==> config.mk <==
export PLATFORM = ihp-sg13g2
export DESIGN_NAME = ksa_adder_flat
export DESIGN_NICKNAME = d
export VERILOG_FILES = /design/src/rtl/ksa_adder_if.sv /design/src/rtl/ksa_adder.sv /design/src/flat_wrapper.sv
export SDC_FILE = /design/constraint.sdc
export NUM_CORES = 1
export LEC_CHECK = 0
export BUFFER_PORTS_ARGS = -buffer_cell sg13g2_buf_4
export CELL_PAD_IN_SITES_DETAIL_PLACEMENT = 1
export CELL_PAD_IN_SITES_GLOBAL_PLACEMENT = 1
export CORE_AREA = 22 22 85 88
export DETAILED_ROUTE_END_ITERATION = 7
export DIE_AREA = 0 0 107 110
export GPL_ROUTABILITY_DRIVEN = 0
export PLACE_DENSITY = 0.61
export SKIP_LAST_GASP = 1
export SYNTH_ARGS = -nofsm -noshare
export SYNTH_HDL_FRONTEND = slang
export SYNTH_SLANG_ARGS = --single-unit
==> constraint.sdc <==
create_clock -name clk -period 1.6 [get_ports clk]
set_clock_uncertainty 0.05 [all_clocks]
set_input_delay 0.32 -clock clk [delete_from_list [all_inputs] [get_ports clk]]
set_output_delay 0.32 -clock clk [all_outputs]
set_load 0.1 [all_outputs]
==> src/rtl/ksa_adder_if.sv <==
// ksa_adder_if: operand and result bundle for the Kogge-Stone adder
interface ksa_adder_if #(parameter int BITS = 8);
  logic [BITS-1:0] a, b, sum;
  logic cin, cout;
  modport master(output a, b, cin, input sum, cout);
  modport slave(input a, b, cin, output sum, cout);
endinterface

==> src/rtl/ksa_adder.sv <==
// ksa_adder: Kogge-Stone prefix adder with a registered sum and carry-out
module ksa_adder #(
  parameter int BITS = 8
) (
  input logic clk,
  input logic rst,
  ksa_adder_if.slave bus
);
  localparam int N = BITS + 1;
  localparam int LV = $clog2(N);
  // node j holds bit position j-1, so node 0 is the carry-in position
  logic [LV:0][N-1:0] g, p;
  logic [BITS-1:0] s;
  assign g[0] = {bus.a & bus.b, bus.cin};
  assign p[0] = {bus.a ^ bus.b, 1'b0};
  for (genvar k = 0; k < LV; k++) begin : lvl
    for (genvar j = 0; j < N; j++) begin : node
      if (j >= (1 << k)) begin : comb
        assign g[k+1][j] = g[k][j] | (p[k][j] & g[k][j-(1<<k)]);
        assign p[k+1][j] = p[k][j] & p[k][j-(1<<k)];
      end else begin : pass
        assign g[k+1][j] = g[k][j];
        assign p[k+1][j] = p[k][j];
      end
    end
  end
  assign s = p[0][N-1:1] ^ g[LV][N-2:0];
  always_ff @(posedge clk or posedge rst)
    if (rst) {bus.cout, bus.sum} <= '0;
    else {bus.cout, bus.sum} <= {g[LV][N-1], s};
endmodule

==> src/flat_wrapper.sv <==
// flat-port wrapper written by rule: the top's interface ports become plain ports
module ksa_adder_flat 
#(
  parameter int BITS = 8
)
  (clk, rst, bus_a, bus_b, bus_cin, bus_sum, bus_cout);
  ksa_adder_if #(.BITS(BITS)) bus_i ();
  input logic clk;
  input logic rst;
  input wire logic [$bits(bus_i.a)-1:0] bus_a;
  input wire logic [$bits(bus_i.b)-1:0] bus_b;
  input wire logic [$bits(bus_i.cin)-1:0] bus_cin;
  output wire logic [$bits(bus_i.sum)-1:0] bus_sum;
  output wire logic [$bits(bus_i.cout)-1:0] bus_cout;
  assign bus_i.a = bus_a;
  assign bus_i.b = bus_b;
  assign bus_i.cin = bus_cin;
  assign bus_sum = bus_i.sum;
  assign bus_cout = bus_i.cout;
  ksa_adder #(.BITS(BITS)) u_core (.clk(clk), .rst(rst), .bus(bus_i));
endmodule
==> summary.log, run 1 <==
qor: logic_synthesis.syn_nets 85
qor: finish.final_cell_mix buf_4, xnor2_1, dfrbpq_1
qor: finish.mostFrequentLayoutCell buf_4
qor: floorplan.floorplan.die_area 11800 um2
qor: clock_tree.clk_root_buffer_cell buf_2
qor: clock_tree.path_clk_slew 0.05 ns
qor: floorplan.nWellTaps 0
qor: timing.max_freq 762 MHz
qor: grt.first_global_vias 571
qor: setup_path.timing.critical_path.to_type flip-flop
qor: clock_tree.cts.sinks 9
qor: setup_path.setup_cp_type in -> reg
qor: timing.finalHoldViolCount 0
qor: floorplan.chipHeight 110 um
qor: clock_tree.postCtsSetupRepairBufs 0
qor: timing.final.setup.tns 0 ns
qor: floorplan.fp-row-count 17
qor: detailed_routing.drc_errors 0
qor: grt.largest_net_degree_at_the_start_of_global_routing 6
qor: logic_synthesis.synth_area_leader_cell dfrbpq_1
qor: logic_synthesis.synth.avg_cell_area 15.9 um2
qor: setup_path.cp_data_required_time 1.58 ns
qor: detailed_routing.antenna_left 0
qor: setup_path.critical_path_arrival 1.29 ns
qor: timing.total_of_endpoints_with_negative_setup_slack_in_the_final_report 0
qor: clock_tree.cts_hold_repair.buffers 0
qor: floorplan.initial_core_util 26.0%
qor: setup_path.critical_path.most_common_cell a21o_1
qor: clock_tree.post_cts.resized_instances 0
qor: detailed_routing.avgViaCountPerCell 4.98
qor: timing.worst_pin_slew 0.207 ns
qor: grt.globalRoute.totalOverflow 0
qor: logic_synthesis.yosysSeqAreaShare 42.0%
qor: floorplan.chipWidth 107 um
qor: placement.hpwl 2040 um
qor: timing.min_period_over_period 82.0%
qor: floorplan.pin_count 28
qor: pwr.maximum_resistive_drop_on_vdd 0.000555 V
qor: clock_tree.maximum_root_to_sink_buffer_count 2
qor: logic_synthesis.mappedNetlistArea 1050 um2
qor: setup_path.setup.worst_path.start_class primary input
qor: logic_synthesis.synth.yosys.warnings 1
qor: finish.utilization 36.7%
qor: pwr.fin_total_pwr 741 uW
qor: logic_synthesis.syn_inst 66
qor: status.result_of_the_run finished clean
qor: setup_path.crit_path_cell_trace buf_4, a21o_1, a221oi_1, a21o_1, nand4_1, a21oi_2, xnor2_1
qor: setup_path.cpPeakStageDelay 0.21 ns
qor: logic_synthesis.synth.top_cell.area_share 42.0%
qor: timing.grt_setup_unrepaired no
qor: finish.final_net_count 118
qor: finish.proportion_of_layout_cells_with_a_drive_suffix_above_1 31.6%
qor: logic_synthesis.ys_ff_latch 9
qor: detailed_routing.drt-pass1-iter-count 3
qor: grt.antenna_violations_before_repair 0
qor: floorplan.fp.coreArea 4040 um2
qor: placement.io_buffer_count 27
qor: detailed_routing.wirelength 2220 um
qor: min_path.hp-class in -> reg
qor: detailed_routing.post_drt_wl_per_cell 22.7 um
qor: timing.timing.max_slew.rel_slack 91.7%
qor: pwr.power.density 500 nW/um2
qor: flow_run.max-cap-violations 0
qor: clock_tree.tritoncts done
qor: pwr.p_leak 0.162 uW
qor: logic_synthesis.synth_cell_type_count 17
qor: detailed_routing.initialDrtViolationCount 19
qor: finish.antenna_cell_count 0
qor: timing.finalWorstPathRequiredPeriod 1.31 ns
qor: detailed_routing.routed-via-count 488
qor: clock_tree.cts_made_buffers 3
qor: grt.global_route_wire_length_before_repair 3640 um
qor: clock_tree.htree_num_levels 1
qor: logic_synthesis.synth_top_cells_by_area dfrbpq_1, xnor2_1, xor2_1
qor: finish.area_growth_syn_to_layout 41.1%
qor: setup_path.worst_path_slowest_cell a221oi_1
qor: timing.pins_over_their_fanout_limit 0
qor: grt.gr-usage-all-layers 2.85%
qor: setup_path.crit_path_max_fanout 5
qor: timing.final-max-slew-violation-count 0
[sequential cells by signal, indices dropped and copies added (netlist names)]
signal / cells
u_core.bus.sum: 8
u_core.bus.cout: 1
[report_power, final]
group	internal [uW]	switching (uW)	total, uW
sequential	352	7.33	360
combinational	96.7	204	301
clock	38.9	42.0	81.1
[critical path: cells and delay by family]
kind                      cells  cell delay (ns)
xor gates and xnor gates      1             0.10
and+or+nand+nor               1             0.20
AOI/OAI and AO/OA             4             0.60
buffers and inverters         1             0.07
[final timing paths]
path	from	end	slack, ns	cells after the start
max	bus_cin	u_core.bus.sum[7]	0.29	7
min	bus_a[0]	u_core.bus.sum[0]	0.27	2
max in group asynchronous	rst	u_core.bus.sum[7]	0.91	3
min in group asynchronous	rst	u_core.bus.sum[2]	0.39	2
[kinds of logic (layout without fill, tap and decap cells)]
logic type	after synthesis	in the layout	synth area share [%]
AOI/OAI and AO/OA	14	14	14.2
xor gates and xnor gates	16	16	22.1
buffers and inverters	3	35	1.55
DFF	9	9	42.0
and+or+nand+nor	24	24	20.2
[stage by stage]
| step | worst slack [ns] | instance area [um2] | hold WS, ns | instances |
|---|---|---|---|---|
| 2_1_floorplan | 0.310 | 1050 | 0.354 | 66 |
| 3_3_place_gp | 0.167 | 1450 | 0.427 | 94 |
| 3_5_place_dp | 0.132 | 1450 | 0.433 | 94 |
| 4_1_cts | 0.291 | 1480 | 0.267 | 98 |
| 5_1_grt | 0.183 | 1480 | 0.264 | 98 |
| 6_report | 0.288 | 1480 | 0.267 | 98 |
[metal layers]
metal	global-route usage, %	wire, um	up-vias
Metal1	-	-	295
Metal2	7.92	1330	193
Metal3	3.92	892	0
Metal4	0	0	0
Metal5	0	0	-
[area by class of cell]
type                            instances  area, um2
Fill cell                             294       2560
Multi-Input combinational cell         54        593
Sequential cell                         9        441
Timing Repair Buffer                   28        399
Clock buffer                            3       27.2
Inverter                                3       16.3
Clock inverter                          1       5.44
[cells in the mapped netlist]
cell and count:
dfrbpq_1 9, inv_1 3, xnor2_1 12, nand2b_1 1, and3_1 1, a221oi_1 1
or2_1 5, and2_1 2, o21ai_1 3, nand4_1 3, a21o_1 3, nand2_1 6
a21oi_2 1, xor2_1 4, a21oi_1 6, nand3_1 4, nor2_1 2
No activity file was read; power rests on OpenSTA's default activity.
==> run 2, diff against run 1 <==
==> constraint.sdc (replaced) <==
create_clock -name clk -period 1.3 [get_ports clk]
set_clock_uncertainty 0.05 [all_clocks]
set_input_delay 0.26 -clock clk [delete_from_list [all_inputs] [get_ports clk]]
set_output_delay 0.26 -clock clk [all_outputs]
set_load 0.1 [all_outputs]
==> run 2 against run 1 <==
Net effect:
- sequential share of layout area down 1.3 points
- flip-flop and latch count unchanged
- global-route usage up 0.15 points
==> summary.log, run 2 (synthesized netlist as in run 1, its figures left out) <==
qor: status.result_of_the_run finished clean
qor: clock_tree.maximum_root_to_sink_buffer_count 2 [unchanged]
qor: pwr.power.density 596 nW/um2 [+19%]
qor: setup_path.critical_path_arrival 1.16 ns [-0.13 ns]
qor: setup_path.setup_cp_type in -> reg
qor: setup_path.critical_path.most_common_cell a21o_1
qor: floorplan.pin_count 28 [unchanged]
qor: clock_tree.path_clk_slew 0.05 ns [about the same]
qor: finish.seqCellArea 441 um2 [unchanged]
qor: floorplan.initial_core_util 26.0% [unchanged]
qor: floorplan.fp.coreArea 4040 um2 [unchanged]
qor: placement.place_ws -0.0496 ns [-0.181 ns]
qor: timing.timing.max_slew.rel_slack 92.1% [+0.38 points]
qor: finish.mostFrequentLayoutCell buf_4
qor: timing.hold_ws 0.198 ns [-0.0684 ns]
qor: grt.first_global_vias 631 [+11%]
qor: floorplan.fp-row-count 17 [unchanged]
qor: clock_tree.cts.sinks 9 [unchanged]
qor: setup_path.crit_path_cell_trace buf_4, a21o_1, a221oi_1, a21o_1, nand4_1, a21oi_2, xnor2_1
qor: detailed_routing.initialDrtViolationCount 15 [-4]
qor: timing.grt_setup_unrepaired no
qor: setup_path.path_buf_inv 1 [unchanged]
qor: timing.final-max-slew-violation-count 0 [unchanged]
qor: placement.io_buffer_count 27 [unchanged]
qor: finish.filler_cell_count 304 [+3.4%]
qor: pwr.p_leak 0.155 uW [-4.3%]
qor: grt.largest_net_degree_at_the_start_of_global_routing 6 [unchanged]
qor: timing.worst_pin_slew 0.198 ns [-0.00942 ns]
qor: placement.placed_area 1520 um2 [+4.5%]
qor: floorplan.chipHeight 110 um [unchanged]
qor: timing.total_of_endpoints_with_negative_setup_slack_in_the_final_report 0 [unchanged]
qor: timing.setup_slack 0.127 ns [-0.161 ns]
qor: floorplan.chipWidth 107 um [unchanged]
qor: timing.finalWorstPathRequiredPeriod 1.17 ns
qor: detailed_routing.drt-pass1-iter-count 4 [+1]
qor: clock_tree.clk_root_buffer_cell buf_2
qor: timing.pins_over_their_fanout_limit 0 [unchanged]
qor: finish.proportion_of_layout_cells_with_a_drive_suffix_above_1 29.0% [-2.7 points]
qor: clock_tree.cts_hold_repair.buffers 0 [unchanged]
qor: finish.fin_area 1550 um2 [+4.4%]
qor: setup_path.crit_path_max_fanout 4 [-1]
qor: detailed_routing.post_drt_wl_per_cell 21.4 um [-5.6%]
qor: detailed_routing.drc_errors 0 [unchanged]
qor: setup_path.timing.critical_path.to_type flip-flop
qor: clock_tree.post_cts.resized_instances 0 [unchanged]
qor: timing.max_freq 853 MHz
qor: setup_path.setup.worst_path.start_class primary input
qor: clock_tree.htree_num_levels 1 [unchanged]
qor: floorplan.nWellTaps 0 [unchanged]
qor: detailed_routing.wirelength 2290 um [+3.1%]
qor: timing.final.setup.tns 0 ns [unchanged]
qor: setup_path.cp_data_required_time 1.28 ns [-0.30 ns]
qor: finish.final_cell_mix buf_4, xnor2_1, buf_1
qor: finish.area_of_combinational_cells_with_multiple_inputs 593 um2 [unchanged]
qor: clock_tree.tritoncts done
qor: min_path.hp-class in -> reg
qor: setup_path.cpPeakStageDelay 0.20 ns [about the same]
qor: timing.finalHoldViolCount 0 [unchanged]
qor: detailed_routing.routed-via-count 532 [+9.0%]
qor: finish.final_net_count 127 [+7.6%]
qor: grt.global_route_wire_length_before_repair 3890 um [+6.7%]
qor: grt.globalRoute.totalOverflow 0 [unchanged]
qor: timing.min_period_over_period 90.2%
qor: detailed_routing.avgViaCountPerCell 4.97 [-0.15%]
qor: flow_run.max-cap-violations 0 [unchanged]
qor: finish.antenna_cell_count 0 [unchanged]
qor: finish.area_growth_syn_to_layout 47.3%
qor: floorplan.floorplan.die_area 11800 um2 [unchanged]
qor: setup_path.cpLargestDelayFamily compound AO/OA/AOI/OAI gates
qor: clock_tree.cts_made_buffers 3 [unchanged]
qor: pwr.maximum_resistive_drop_on_vdd 0.000654 V [+18%]
qor: grt.antenna_violations_before_repair 0 [unchanged]
qor: setup_path.worst_path_slowest_cell a221oi_1
qor: detailed_routing.antenna_left 0 [unchanged]
qor: grt.gr-usage-all-layers 3.00% [+0.15 points]
qor: clock_tree.postCtsSetupRepairBufs 0 [unchanged]
qor: finish.flip_flop_count_of_the_largest_register_all_copies_and_words_added 8 [unchanged]
[run 2: cell types whose count changed in the layout (fill, tap and decap cells not counted)]
cell and change:
buf_1 +9
[run 2: path summary, 6_finish.rpt]
path	slack (ns)	start	depth (start not counted)	to
worst max-delay path	0.13	bus_cin	7	u_core.bus.sum[7]
worst min-delay path	0.20	bus_a[0]	2	u_core.bus.sum[0]
max in group asynchronous	0.67	rst	3	u_core.bus.cout
min in group asynchronous	0.33	rst	2	u_core.bus.sum[3]
[run 2: area by class of cell]
class,instances,share of cell area [%]
Sequential cell,9,28.5
Multi-Input combinational cell,54,38.3
Timing Repair Buffer,37,30.0
Clock inverter,1,0.352
Inverter,3,1.06
Clock buffer,3,1.76
[run 2: stage by stage]
stage	cells	util [%]	power, uW
6_report	107	38.3	922
5_1_grt	107	38.3	972
4_1_cts	107	38.3	933
3_5_place_dp	103	37.5	830
3_3_place_gp	103	37.5	827
2_1_floorplan	66	-	696
[run 2: power by group]
| group | internal (uW) | switching [uW] |
|---|---|---|
| logic | 124 | 253 |
| registers | 433 | 8.71 |
| clock network | 48.0 | 55.4 |
| total | 606 | 317 |
[run 2: per-layer routing]
layer / track usage, % / vias to the layer above / wire length (um)
Metal3: 4.36 / 0 / 939
Metal1: - / 313 / -
Metal2: 8.05 / 219 / 1350
Metal4: 0 / 0 / 0
Metal5: 0 / - / 0
